<file path="config.mk">
export PLATFORM = asap7
export DESIGN_NAME = vehicle_ctrl
export DESIGN_NICKNAME = d
export VERILOG_FILES = /design/src/rtl/vehicle_ctrl_pkg.sv /design/src/rtl/vehicle_ctrl_rise_detect.sv /design/src/rtl/vehicle_ctrl.sv
export SDC_FILE = /design/constraint.sdc
export NUM_CORES = 1
export LEC_CHECK = 0
export BUFFER_PORTS_ARGS = -buffer_cell BUFx3_ASAP7_75t_R
export CAP_MARGIN = 40
export CORE_MARGIN = 1.5
export CORE_UTILIZATION = 45
export CORNER = BC
export DETAILED_ROUTE_END_ITERATION = 6
export PLACE_DENSITY = 0.66
export RECOVER_POWER = 100
export SLEW_MARGIN = 20
export SYNTH_ARGS = -nofsm -noshare
export SYNTH_HDL_FRONTEND = slang
export SYNTH_SLANG_ARGS = --single-unit
</file>
<file path="constraint.sdc">
# times in ps, capacitances in fF
create_clock -name clk -period 250 [get_ports clk]
set_input_delay 25 -clock clk [delete_from_list [all_inputs] [get_ports clk]]
set_output_delay 25 -clock clk [all_outputs]
set_load 1 [all_outputs]
</file>
<file path="src/rtl/vehicle_ctrl_pkg.sv">
// ============================================================================
// vehicle_ctrl_pkg : shared alarm state encoding and position/speed limits
// Revision: 1.0
// ============================================================================
`default_nettype none

package vehicle_ctrl_pkg;

  typedef enum logic [1:0] {
    OFF   = 2'd0,
    ON_HI = 2'd1,
    ON_LO = 2'd2
  } alarm_state_t;

  localparam logic [2:0] POS_MIN    = 3'd0;
  localparam logic [2:0] POS_CENTER = 3'd3;
  localparam logic [2:0] POS_MAX    = 3'd6;
  localparam logic [1:0] SPEED_MIN  = 2'd0;
  localparam logic [1:0] SPEED_MAX  = 2'd3;

endpackage

`default_nettype wire

</file>
<file path="src/rtl/vehicle_ctrl_rise_detect.sv">
// ============================================================================
// rise_detect : 1-bit rising-edge detector with a previous-sample register
// Revision: 1.0
// ============================================================================
`default_nettype none

module rise_detect (
  input  logic clk,
  input  logic rst_n,
  input  logic d,
  output logic rise
);

  logic r_prev;

  always_ff @(posedge clk or negedge rst_n) begin
    if (!rst_n) r_prev <= 1'b0;
    else        r_prev <= d;
  end

  // Event is consumed by the FSMs at the same edge that samples d high
  assign rise = d & ~r_prev;

endmodule

`default_nettype wire

</file>
<file path="src/rtl/vehicle_ctrl.sv">
// ============================================================================
// vehicle_ctrl : alarm blinker, lateral position and speed level FSMs
// Revision: 1.0
// ============================================================================
`default_nettype none

module vehicle_ctrl
  import vehicle_ctrl_pkg::*;
#(
  parameter int BLINK_HALF = 1
) (
  input  logic       clk,
  input  logic       reset,
  input  logic       a,
  input  logic       l_in,
  input  logic       r_in,
  input  logic       b_in,
  input  logic       f_in,
  output logic       alarm_y,
  output logic [2:0] move_state,
  output logic [1:0] engine_state
);

  localparam logic [7:0] c_HALF_LAST = 8'(BLINK_HALF - 1);

  logic w_l_ev, w_r_ev, w_b_ev, w_f_ev;

  rise_detect u_rd_l (.clk(clk), .rst_n(reset), .d(l_in), .rise(w_l_ev));
  rise_detect u_rd_r (.clk(clk), .rst_n(reset), .d(r_in), .rise(w_r_ev));
  rise_detect u_rd_b (.clk(clk), .rst_n(reset), .d(b_in), .rise(w_b_ev));
  rise_detect u_rd_f (.clk(clk), .rst_n(reset), .d(f_in), .rise(w_f_ev));

  // ---------------- alarm FSM ----------------
  alarm_state_t r_alarm_state, w_alarm_next;
  logic [7:0]   r_blink_cnt, w_blink_cnt_next;

  always_ff @(posedge clk or negedge reset) begin
    if (!reset) begin
      r_alarm_state <= OFF;
      r_blink_cnt   <= 8'd0;
      alarm_y       <= 1'b0;
    end else begin
      r_alarm_state <= w_alarm_next;
      r_blink_cnt   <= w_blink_cnt_next;
      alarm_y       <= (w_alarm_next == ON_HI);
    end
  end

  always_comb begin
    w_alarm_next     = r_alarm_state;
    w_blink_cnt_next = r_blink_cnt;
    if (!a) begin
      w_alarm_next     = OFF;
      w_blink_cnt_next = 8'd0;
    end else begin
      case (r_alarm_state)
        OFF: begin
          w_alarm_next     = ON_HI;
          w_blink_cnt_next = 8'd0;
        end
        ON_HI: begin
          if (r_blink_cnt == c_HALF_LAST) begin
            w_alarm_next     = ON_LO;
            w_blink_cnt_next = 8'd0;
          end else begin
            w_blink_cnt_next = r_blink_cnt + 8'd1;
          end
        end
        ON_LO: begin
          if (r_blink_cnt == c_HALF_LAST) begin
            w_alarm_next     = ON_HI;
            w_blink_cnt_next = 8'd0;
          end else begin
            w_blink_cnt_next = r_blink_cnt + 8'd1;
          end
        end
        default: begin
          w_alarm_next     = OFF;
          w_blink_cnt_next = 8'd0;
        end
      endcase
    end
  end

  // ---------------- movement FSM ----------------
  logic [2:0] w_move_next;

  always_ff @(posedge clk or negedge reset) begin
    if (!reset) move_state <= POS_CENTER;
    else        move_state <= w_move_next;
  end

  always_comb begin
    w_move_next = move_state;
    if (move_state > POS_MAX) begin
      w_move_next = POS_CENTER;
    end else if (w_l_ev && !w_r_ev) begin
      if (move_state != POS_MIN) w_move_next = move_state - 3'd1;
    end else if (w_r_ev && !w_l_ev) begin
      if (move_state != POS_MAX) w_move_next = move_state + 3'd1;
    end
  end

  // ---------------- engine FSM ----------------
  logic [1:0] w_engine_next;

  always_ff @(posedge clk or negedge reset) begin
    if (!reset) engine_state <= SPEED_MIN;
    else        engine_state <= w_engine_next;
  end

  // Brake wins over a simultaneous forward event
  always_comb begin
    w_engine_next = engine_state;
    if (w_b_ev) begin
      if (engine_state != SPEED_MIN) w_engine_next = engine_state - 2'd1;
    end else if (w_f_ev) begin
      if (engine_state != SPEED_MAX) w_engine_next = engine_state + 2'd1;
    end
  end

endmodule

`default_nettype wire

</file>
# --- Word level (Yosys, flattened, before mapping) ---
# Index checks and enable logic that the tools add are counted.
word_totals:
  reg_bits: 20
  latch_bits: 0
  ram_bits: 0
  mem_bits_ro: 0
  input_bits: 7
  output_inout_bits: 6
  memories: 0
classes:
  addsub: 5
  mul: 0
  n_div: 0
  magnitude_cmp: 1
  n_eq_ne: 7
  shift: 0
  mux: 16
  bitwise: 8
  n_reduce_logical: 15
ops:
  columns: ["op", "count"]
  rows:
  - ["8-bit 2-to-1 mux", 3]
  - ["3-bit 2-to-1 mux", 5]
  - ["2-bit 2-to-1 mux", 7]
  - ["3-bit nonzero test", 3]
  - ["8-bit by 1-bit adder with 8-bit output (second input constant)", 1]
  - ["8-bit zero test", 1]
  - ["2-bit one-hot mux with 3 select lines", 1]
  - ["3-bit AND reduction", 2]
  - ["2-bit nonzero test", 3]
  - ["1-bit AND", 4]
  - ["2-bit by 1-bit equality test with 1-bit output (second input constant)", 2]
  - ["2-bit inequality test (second input constant)", 2]
  - ["1-bit inverter", 4]
  - ["3-bit by 1-bit adder with 3-bit output (second input constant)", 1]
  - ["3-bit greater-than comparator (second input constant)", 1]
  - ["3-bit by 2-bit inequality test with 1-bit output (second input constant)", 1]
  - ["3-bit inequality test (second input constant)", 1]
  - ["3-bit by 1-bit subtractor with 3-bit output (second input constant)", 1]
  - ["2-bit by 1-bit adder with 2-bit output (second input constant)", 1]
  - ["2-bit equality test (second input constant)", 1]
  - ["1-bit logical AND", 2]
  - ["1-bit zero test", 2]
  - ["2-bit zero test", 1]
  - ["2-bit OR reduction", 1]
  - ["2-bit by 1-bit subtractor with 2-bit output (second input constant)", 1]

# --- Logic depth before layout (Yosys ltp) ---
# Gate-level depths: netlist (run 1).
logic_depth:
  depth_word: 7
  depth_mapped: 5
  ltp_nobuf: 4

# --- Cells and area by module ---
# A second synthesis (run 1) with hierarchy kept.
hier_totals:
  hier_cells: 95
  hier_area_um2: 14.084
modules_own_cells:
  columns: ["mod", "n_inst", "cells_each", "area_each_um2"]
  rows:
  - ["vehicle_ctrl", 1, 83, 11.810]
  - ["rise_detect", 4, 3, 0.569]

# --- Least setup slack after synthesis (run 1) ---
# No wires, ideal clock.
synth_timing:
  kind: "register to register"
  startpoint: "reg r_blink_cnt[0]"
  endpoint: "reg r_blink_cnt[7]"
  arrival_ps: 160.1
  path_slack_ps: 75.3
  path_stages_with_launch: 5
  synth_period_minus_slack_ps: 174.7
  path_cell_list: "DFFASRHQNx1 -> OR5x1 -> OR3x2 -> XOR2x2 -> AND2x4"
synth_between:
  elab_chain_cells: 4
synth_lines:
  columns: ["element", "line_no", "source"]
  rows:
  - ["from (decl)", "vehicle_ctrl.sv:35", "logic [7:0] r_blink_cnt, w_blink_cnt_next;"]
  - ["from (signal assigned)", "vehicle_ctrl.sv:44", "r_blink_cnt <= w_blink_cnt_next;"]
  - ["8-bit by 1-bit adder with 8-bit output / 8-bit zero test (equally long branches)", null, null]
  - ["8-bit 2-to-1 mux *", "vehicle_ctrl.sv:62, vehicle_ctrl.sv:70", null]
  - ["8-bit 2-to-1 mux *", null, null]
  - ["8-bit 2-to-1 mux *", "vehicle_ctrl.sv:52", "if (!a) begin"]
  - ["net w_blink_cnt_next[7]", "vehicle_ctrl.sv:35", null]
# The timed path passes the listed nets; every way through them passes the cells marked *.
# A chain may end at the register's enable or synchronous reset.

# --- Worst setup path after layout (run 1) ---
# Same ends and word-level chain as after synthesis.

==> impl_metrics.json, run 1 <==
{
  "outcome": "complete, no violations",
  "final_hold_viol_count": 0,
  "hold_class": "in2reg",
  "max_cap_violations": 0,
  "finalSetupViolCount": 0,
  "synth.area.top_cells": "DFFASRHQNx1 51%, AND3x1 7.5%, NAND2x1 5.6%",
  "drtAntennaViolNets": 0,
  "synth_cell_type_count": 27,
  "grt_remaining_overflow": 0,
  "drt_iter0_markers": 9,
  "fin_cells": 172,
  "use_m2": 0.0838,
  "netlist_instances": 90,
  "grt_max_degree": 20,
  "placed_cells": 159,
  "crit_path_start_kind": "register",
  "required_ps": 274,
  "finalSetupTns_ps": 0,
  "cts-resized-gates": 0,
  "power.density_nw_per_um2": 13900,
  "grtUsagem3": 0.0731,
  "finClkSkew_ps": 2.57,
  "dpl.hpwl_um": 171,
  "die-height_um": 8.58,
  "io_pins": 13,
  "track_usage": 0.0384,
  "die_w_um": 8.58,
  "fmax_mhz": 5510,
  "first_pass_iters": 4,
  "rsz0062_at_grt": "false",
  "fp-row-count": 20,
  "use_m4": 0.0157,
  "netlist_area_sq_um": 14.0,
  "synth_top_cell_by_area": "DFFASRHQNx1",
  "slew_viol_final": 0,
  "irDropWorstVdd_v": 0.00537,
  "end_kind": "register",
  "vias": 976,
  "grt_pass1_wl_um": 378,
  "dpl_cell_area_sq_um": 16.9,
  "crit_type": "reg2reg",
  "start_util": 0.466,
  "area_delta_synth_final_pct": 26.6,
  "synth_top_area_share": 0.515,
  "antennaDiodeCount": 0,
  "final_cell_area_sq_um": 17.7,
  "worstPathMaxFanout": 6,
  "place.gp.congestion": 0.485,
  "fin_util": 0.590,
  "yosys_warnings": 1,
  "leakage_nw": 8.24,
  "top_usage_layer": "M2",
  "syn_area_per_cell_sq_um": 0.156,
  "first_global_vias": 879,
  "slew_headroom": 0.788,
  "htree_num_levels": 1,
  "fin_crit_ps": 181,
  "yosysSeqAreaShare": 0.515,
  "yosys_register_bits": 19,
  "cp.arrival_ps": 206,
  "hold_slack_ps": 3.99,
  "routed_via_density": 5.67,
  "clock_sinks": 19,
  "cts_buffers": 3,
  "tightest_slew_ps": 67.8,
  "drc": 0,
  "cts_tree": "built",
  "dieArea_sq_um": 73.6,
  "coreArea_sq_um": 30.0,
  "wl_um": 233,
  "clk_path_buf_depth": 2,
  "wl_per_cell_um": 1.35,
  "nNetsFinal": 140,
  "clkLatencyLatePin_ps": 34,
  "io_buffers": 12,
  "cts_root_buffer": "BUFx2",
  "drive_above_1_share": 0.333,
  "fin_crit_sh": 0.726,
  "path_clk_slew_ps": 24,
  "fillers": 178
}
repair_timing:
action,CTS,global route
hold buffers,8,1
hold endpoints to repair,25,1
endpoints found under the setup margin,0,0
setup buffers,0,0
layout by cell type, fill, tap and decap left out:
cell type	netlist	final
BUFx3	0	1
AND3x1	12	12
OR2x2	2	2
AND4x1	4	4
OR5x1	1	1
OR3x4	1	1
BUFx2	1	24
NAND3x1	1	1
AND2x2	5	5
TIEHIx1	1	19
AND2x4	1	1
OR3x2	1	1
OA21x2	4	4
NOR2x1	1	1
AND5x1	1	1
OR2x4	1	1
INVx1	7	7
AOI22x1	1	1
AND4x2	1	1
AOI21x1	2	2
NAND2x1	9	9
AO221x1	1	1
NOR3x1	1	1
OAI21x1	2	2
OR3x1	5	5
DFFASRHQNx1	19	19
AO21x1	2	2
XOR2x2	3	3
critical path: stages (launching register included):
cell         delay [ps]
DFFASRHQNx1          59
OR5x1                45
OR3x2                28
XOR2x2               25
AND2x4               13
synthesized netlist by cell type:
cell	number
AND3x1	12
OR3x4	1
TIEHIx1	1
DFFASRHQNx1	19
AO221x1	1
AOI21x1	2
AO21x1	2
AND4x1	4
AND4x2	1
OR2x4	1
OR2x2	2
OR3x1	5
AND5x1	1
NAND2x1	9
NOR2x1	1
INVx1	7
OR3x2	1
AOI22x1	1
OA21x2	4
NOR3x1	1
OR5x1	1
NAND3x1	1
AND2x4	1
OAI21x1	2
AND2x2	5
XOR2x2	3
BUFx2	1
report_power, final:
| part | internal (mW) | switching [mW] | leakage [nW] |
|---|---|---|---|
| clock network | 0.0214 | 0.0353 | 0.174 |
| logic | 0.0389 | 0.0356 | 6.00 |
| registers | 0.0959 | 0.0194 | 2.06 |
| total | 0.156 | 0.0903 | 8.24 |
layout make-up:
class                           instances  area, sq um  share of cell area
Inverter                                7        0.306              0.0173
Tap cell                               40         1.17              0.0658
Tie cell                               19        0.831              0.0469
Multi-Input combinational cell         62         6.37               0.360
Sequential cell                        19         7.20               0.407
Timing Repair Buffer                   21         1.55              0.0872
Clock buffer                            4        0.292              0.0165
logic make-up after synthesis:
| group | after synthesis | share of synthesized area |
|---|---|---|
| AO/OA/AOI/OAI | 12 | 0.0958 |
| XOR/XNOR | 3 | 0.0344 |
| buffers and inverters | 8 | 0.0271 |
| flip-flops | 19 | 0.515 |
| other | 1 | 0.00313 |
| AND/OR/NAND/NOR | 47 | 0.325 |
stage by stage:
| step | setup slack [ps] | power [mW] |
|---|---|---|
| after global placement | 72.6 | 0.193 |
| final | 68.5 | 0.246 |
| after detailed placement | 70.3 | 0.194 |
| after CTS | 68.6 | 0.252 |
| after floorplan | 75.3 | 0.169 |
| after global routing | 64.5 | 0.256 |
sequential cells by signal, summed over array words and instances, names as in the netlist:
register and cells:
r_blink_cnt 8, move_state 3, engine_state 2, r_alarm_state 2
u_rd_b.r_prev 1, u_rd_f.r_prev 1, u_rd_l.r_prev 1, u_rd_r.r_prev 1
layer usage:
| metal | wire length [um] | vias to the layer above |
|---|---|---|
| M1 | - | 377 |
| M2 | 92 | 547 |
| M3 | 115 | 47 |
| M4 | 22 | 5 |
| M5 | 3 | 0 |
| M6 | 0 | 0 |
| M7 | 0 | - |
path summary, 6_finish.rpt:
path,startpoint,to,slack (ps),cells after the start
max reg2reg,r_blink_cnt[0],r_blink_cnt[7],69,4
min,b_in,u_rd_b.r_prev,4,2
max,r_blink_cnt[0],r_blink_cnt[7],69,4
min in group asynchronous,reset,u_rd_r.r_prev,8,2
min reg2reg,r_blink_cnt[4],r_blink_cnt[4],52,2
max in group asynchronous,reset,move_state[1],207,2
Power figures use the tool's default switching activity.
==> run 2, diff against run 1 <==
--- a/config.mk
+++ b/config.mk
@@ -11,7 +11,7 @@
 export CORE_UTILIZATION = 45
 export CORNER = BC
 export DETAILED_ROUTE_END_ITERATION = 6
-export PLACE_DENSITY = 0.66
+export PLACE_DENSITY = 0.68
 export RECOVER_POWER = 100
 export SLEW_MARGIN = 20
 export SYNTH_ARGS = -nofsm -noshare
==> constraint.sdc (replaced) <==
# times in ps, capacitances in fF
create_clock -name clk -period 160 [get_ports clk]
set_input_delay 16 -clock clk [delete_from_list [all_inputs] [get_ports clk]]
set_output_delay 16 -clock clk [all_outputs]
set_load 1 [all_outputs]
==> impl_metrics.json, run 2 (same netlist as run 1, synthesis figures left out) <==
{
  "leakage_nw": 10.0,
  "start_util": 0.466,
  "final_cell_area_sq_um": 18.9,
  "coreArea_sq_um": 30.0,
  "dpl.hpwl_um": 175,
  "largest_register_ffs": 8,
  "cts-resized-gates": 0,
  "wl_per_cell_um": 1.31,
  "dpl_cell_area_sq_um": 17.7,
  "fillers": 165,
  "hold_class": "in2reg",
  "grt_remaining_overflow": 0,
  "critPathLaunch": "r_blink_cnt[3]",
  "wl_m2_um": 94,
  "die_w_um": 8.58,
  "io_buffers": 12,
  "largest-register": "r_blink_cnt",
  "m4_length_um": 20,
  "cts_root_buffer": "BUFx2",
  "clkLatencyLatePin_ps": 34,
  "nNetsFinal": 154,
  "path_clk_slew_ps": 24,
  "final-seq-area_sq_um": 7.20,
  "outcome": "complete, but fails checks",
  "end_kind": "register",
  "crit_type": "reg2reg",
  "dieArea_sq_um": 73.6,
  "failed_checks": "setup timing",
  "io_pins": 13,
  "irDropWorstVdd_v": 0.00868,
  "tightest_slew_ps": 66.6,
  "drt_iter0_markers": 22,
  "crit_chain": "OR5x1, OR3x2, XOR2x2, AND2x4",
  "first_global_vias": 993,
  "slowest_delay_ps": 46,
  "routed_via_density": 5.48,
  "reg_top3": "r_blink_cnt x8, move_state x3",
  "place.gp.congestion": 0.478,
  "area_delta_synth_final_pct": 35.2,
  "cts_buffers": 3,
  "wl_um": 244,
  "layout_commonest_cell": "BUFx2",
  "setup_slack_ps": -2.01,
  "r2r_start": "r_blink_cnt[3]",
  "placed_cells": 168,
  "first_pass_iters": 2,
  "worstPathMaxFanout": 3,
  "hp-start": "a",
  "die-height_um": 8.58,
  "track_usage": 0.0418,
  "vias": 1020,
  "cp_slowest_cell": "DFFASRHQNx1",
  "fp-row-count": 20,
  "cp.arrival_ps": 186,
  "cts_tree": "built",
  "final_cell_mix": "25 x BUFx2, 19 x DFFASRHQNx1, 19 x TIEHIx1",
  "fin_crit_sh": 1.01,
  "antennaDiodeCount": 0,
  "clock_sinks": 19,
  "final_hold_viol_count": 0,
  "power.density_nw_per_um2": 21200,
  "wl_m3_um": 118,
  "fmax_mhz": 6170,
  "slew_headroom": 0.792,
  "clk_path_buf_depth": 2,
  "finClkSkew_ps": 0.442,
  "htree_num_levels": 1,
  "fin_crit_ps": 162,
  "fin_cells": 186,
  "drive_above_1_share": 0.397,
  "finalSetupViolCount": 1,
  "grt_pass1_wl_um": 416,
  "required_ps": 184,
  "drtAntennaViolNets": 0,
  "max_cap_violations": 0,
  "multiInputGateArea_sq_um": 6.37,
  "grt_max_degree": 20,
  "rsz0062_at_grt": "true",
  "crit_path_start_kind": "register",
  "slew_viol_final": 0,
  "drc": 0
}
-- run 2: changes by cell type in the layout (fill, tap and decap cells not counted), sizes merged --
| cell | before | now |
|---|---|---|
| BUF | 25 | 39 |
-- run 2: worst max-delay path: cells and delay by family (launching register included) --
kind / cells / cell delay [ps]
and+or+nand+nor: 3 / 81
xor gates and xnor gates: 1 / 25
DFF: 1 / 46
-- run 2: layout make-up --
cell class | count | share of cell area
flip-flops and latches | 19 | 0.381
clock buffers | 4 | 0.0154
inverters | 7 | 0.0162
tie cells | 19 | 0.0439
multi-input cells | 62 | 0.337
well taps | 40 | 0.0616
repair buffers | 35 | 0.146
-- run 2: metrics by stage --
step	hold slack, ps	power (mW)	setup slack, ps	TNS [ps]	util
global placement	17.4	0.315	-3.97	-3.97	0.590
finish	2.24	0.400	-2.01	-2.01	0.630
detailed placement	17.4	0.317	-6.36	-6.36	0.590
floorplan	-9.79	0.264	-11.5	-11.5	-
global route	1.74	0.414	-5.36	-5.36	0.630
CTS	1.90	0.409	-1.30	-1.30	0.632
-- run 2: power by group --
group | leakage [nW] | internal [mW] | switching [mW]
clock | 0.174 | 0.0335 | 0.0559
combinational | 7.76 | 0.0733 | 0.0716
sequential | 2.06 | 0.150 | 0.0164
total | 10.0 | 0.256 | 0.144
-- run 2: timing repair --
item | in CTS | in global routing
endpoints found under the hold margin | 27 | 0
gates cloned | 0 | 0
pin swaps | 1 | 2
setup buffers | 2 | 1
endpoints found under the setup margin | 1 | 5
hold buffers | 11 | 0
-- run 2: final timing paths --
kind                                    to  slack, ps  cells past startpoint
min in group asynchronous  engine_state[1]          8                      3
hold / removal              r_blink_cnt[1]          2                      3
setup reg to reg            r_blink_cnt[7]         -2                      4
hold reg to reg              move_state[0]         53                      1
setup / recovery            r_blink_cnt[7]         -2                      4
max in group asynchronous    move_state[1]        114                      3
-- run 2: routing by layer --
layer  part of all wire  GRT usage
M2                 0.39     0.0855
M3                 0.48     0.0816
M4                0.082     0.0168
M5                0.041     0.0209
M6                    0          0
M7                    0          0
==> run 3, diff against run 2 <==
--- a/config.mk
+++ b/config.mk
@@ -8,10 +8,10 @@
 export BUFFER_PORTS_ARGS = -buffer_cell BUFx3_ASAP7_75t_R
 export CAP_MARGIN = 40
 export CORE_MARGIN = 1.5
-export CORE_UTILIZATION = 45
+export CORE_UTILIZATION = 51
 export CORNER = BC
 export DETAILED_ROUTE_END_ITERATION = 6
-export PLACE_DENSITY = 0.68
+export PLACE_DENSITY = 0.76
 export RECOVER_POWER = 100
 export SLEW_MARGIN = 20
 export SYNTH_ARGS = -nofsm -noshare
==> impl_metrics.json, run 3 (same netlist as run 1, synthesis figures left out) <==
{
  "path_clk_slew_ps": 23,
  "final_cell_mix": "26 x BUFx2, 19 x DFFASRHQNx1, 19 x TIEHIx1",
  "antennaDiodeCount": 0,
  "whs_path_depth": 3,
  "end_kind": "register",
  "finalSetupViolCount": 1,
  "final_cell_area_sq_um": 18.7,
  "drt_iter0_markers": 9,
  "largest-register": "r_blink_cnt",
  "area_delta_synth_final_pct": 33.6,
  "finClkSkew_ps": 0.951,
  "wl_m3_um": 124,
  "crit_path_start_kind": "register",
  "reg_top3": "r_blink_cnt x8, move_state x3",
  "crit_type": "reg2reg",
  "hold_class": "in2reg",
  "finalPower_mw": 0.400,
  "first_global_vias": 977,
  "grt_pass1_wl_um": 414,
  "die-height_um": 8.24,
  "fin_crit_ps": 164,
  "max_cap_violations": 0,
  "slew_headroom": 0.804,
  "power.density_nw_per_um2": 21400,
  "irDropWorstVdd_v": 0.00910,
  "outcome": "complete, but fails checks",
  "clkLatencyLatePin_ps": 34,
  "critPathBufInv": 0,
  "cp.arrival_ps": 187,
  "largest_register_ffs": 8,
  "wl_per_cell_um": 1.36,
  "slew_viol_final": 0,
  "dieArea_sq_um": 67.9,
  "wl_um": 246,
  "r2r_setup_slack_ps": -4,
  "fin_cells": 181,
  "fin_crit_sh": 1.02,
  "cts_root_buffer": "BUFx2",
  "die_w_um": 8.24,
  "clock_sinks": 19,
  "start_util": 0.556,
  "dpl.hpwl_um": 187,
  "fp-row-count": 18,
  "grt_max_degree": 20,
  "critPathTopFamily": "simple AND/OR/NAND/NOR gates",
  "cp_slowest_cell": "DFFASRHQNx1",
  "required_ps": 184,
  "clk_path_buf_depth": 2,
  "io_pins": 13,
  "tightest_slew_ps": 62.8,
  "failed_checks": "setup timing",
  "leakage_nw": 9.79,
  "dp_slack_ps": -2.40,
  "place.gp.congestion": 0.502,
  "vias": 1021,
  "cts_tree": "built",
  "cts_buffers": 3,
  "drive_above_1_share": 0.393,
  "drtAntennaViolNets": 0,
  "coreArea_sq_um": 25.2,
  "hold_slack_ps": 2.58,
  "slowest_delay_ps": 45,
  "io_buffers": 12,
  "drc": 0,
  "first_pass_iters": 2,
  "hold_path_end": "r_blink_cnt[1]",
  "grt_remaining_overflow": 0,
  "setup_slack_ps": -3.59,
  "rsz0062_at_grt": "true",
  "routed_via_density": 5.64,
  "r2r-end": "r_blink_cnt[7]",
  "r2r_start": "r_blink_cnt[3]",
  "crit_chain": "OR5x1, OR3x2, XOR2x2, AND2x4",
  "m4_length_um": 29,
  "fmax_mhz": 6110,
  "htree_num_levels": 1,
  "reg2reg_depth": 4,
  "wl_m2_um": 85,
  "layout_commonest_cell": "BUFx2",
  "dpl_cell_area_sq_um": 17.7,
  "track_usage": 0.0475,
  "worstPathMaxFanout": 4,
  "final_hold_viol_count": 0,
  "cts-resized-gates": 0,
  "hp-start": "a",
  "placed_cells": 165,
  "nNetsFinal": 153
}
run 3: worst min-delay path, cell delays in order:
cell	delay, ps
BUFx2	10
BUFx3	13
AND3x1	11
run 3: how the worst max path moves through the flow:
stage | from | to | slack, ps | depth (start not counted)
finish | r_blink_cnt[3] | r_blink_cnt[7] | -4 | 4
global route | r_blink_cnt[3] | r_blink_cnt[7] | -7 | 4
CTS | r_blink_cnt[3] | r_blink_cnt[7] | -4 | 4
detailed placement | r_blink_cnt[4] | r_blink_cnt[7] | -2 | 4
global placement | r_blink_cnt[3] | r_blink_cnt[7] | 0.4 | 4
floorplan | r_blink_cnt[0] | r_blink_cnt[7] | -12 | 4
run 3: metrics by stage:
step / utilization / setup TNS, ps
after floorplan: - / -11.5
after global placement: 0.702 / 0
after detailed placement: 0.702 / -2.40
after CTS: 0.745 / -4.00
after global routing: 0.742 / -9.04
final: 0.742 / -3.59
run 3: metal layers:
layer	share of wire	vias up	GRT usage
M5	0.028	0	0.0221
M2	0.35	541	0.0964
M6	0	0	0
M7	0	-	0
M4	0.12	9	0.0188
M3	0.50	68	0.0952
M1	-	403	-
run 3: cell type report:
cell class	count	area, sq um
sequential	19	7.20
fill	152	6.49
multi-input combinational	62	6.37
timing repair buffer	34	2.65
tap	36	1.05
tie	19	0.831
inverter	7	0.306
clock buffer	4	0.292
run 3: repair_timing:
action | CTS | global route
pin swaps | 0 | 1
setup buffers | 0 | 1
setup endpoints to repair | 1 | 3
hold endpoints to repair | 27 | 0
hold buffers | 11 | 0
run 3: report_power, final:
| group | leakage [nW] | switching [mW] | internal [mW] |
|---|---|---|---|
| logic | 7.55 | 0.0729 | 0.0744 |
| clock network | 0.174 | 0.0537 | 0.0335 |
| registers | 2.06 | 0.0163 | 0.150 |
| total | 9.79 | 0.143 | 0.258 |
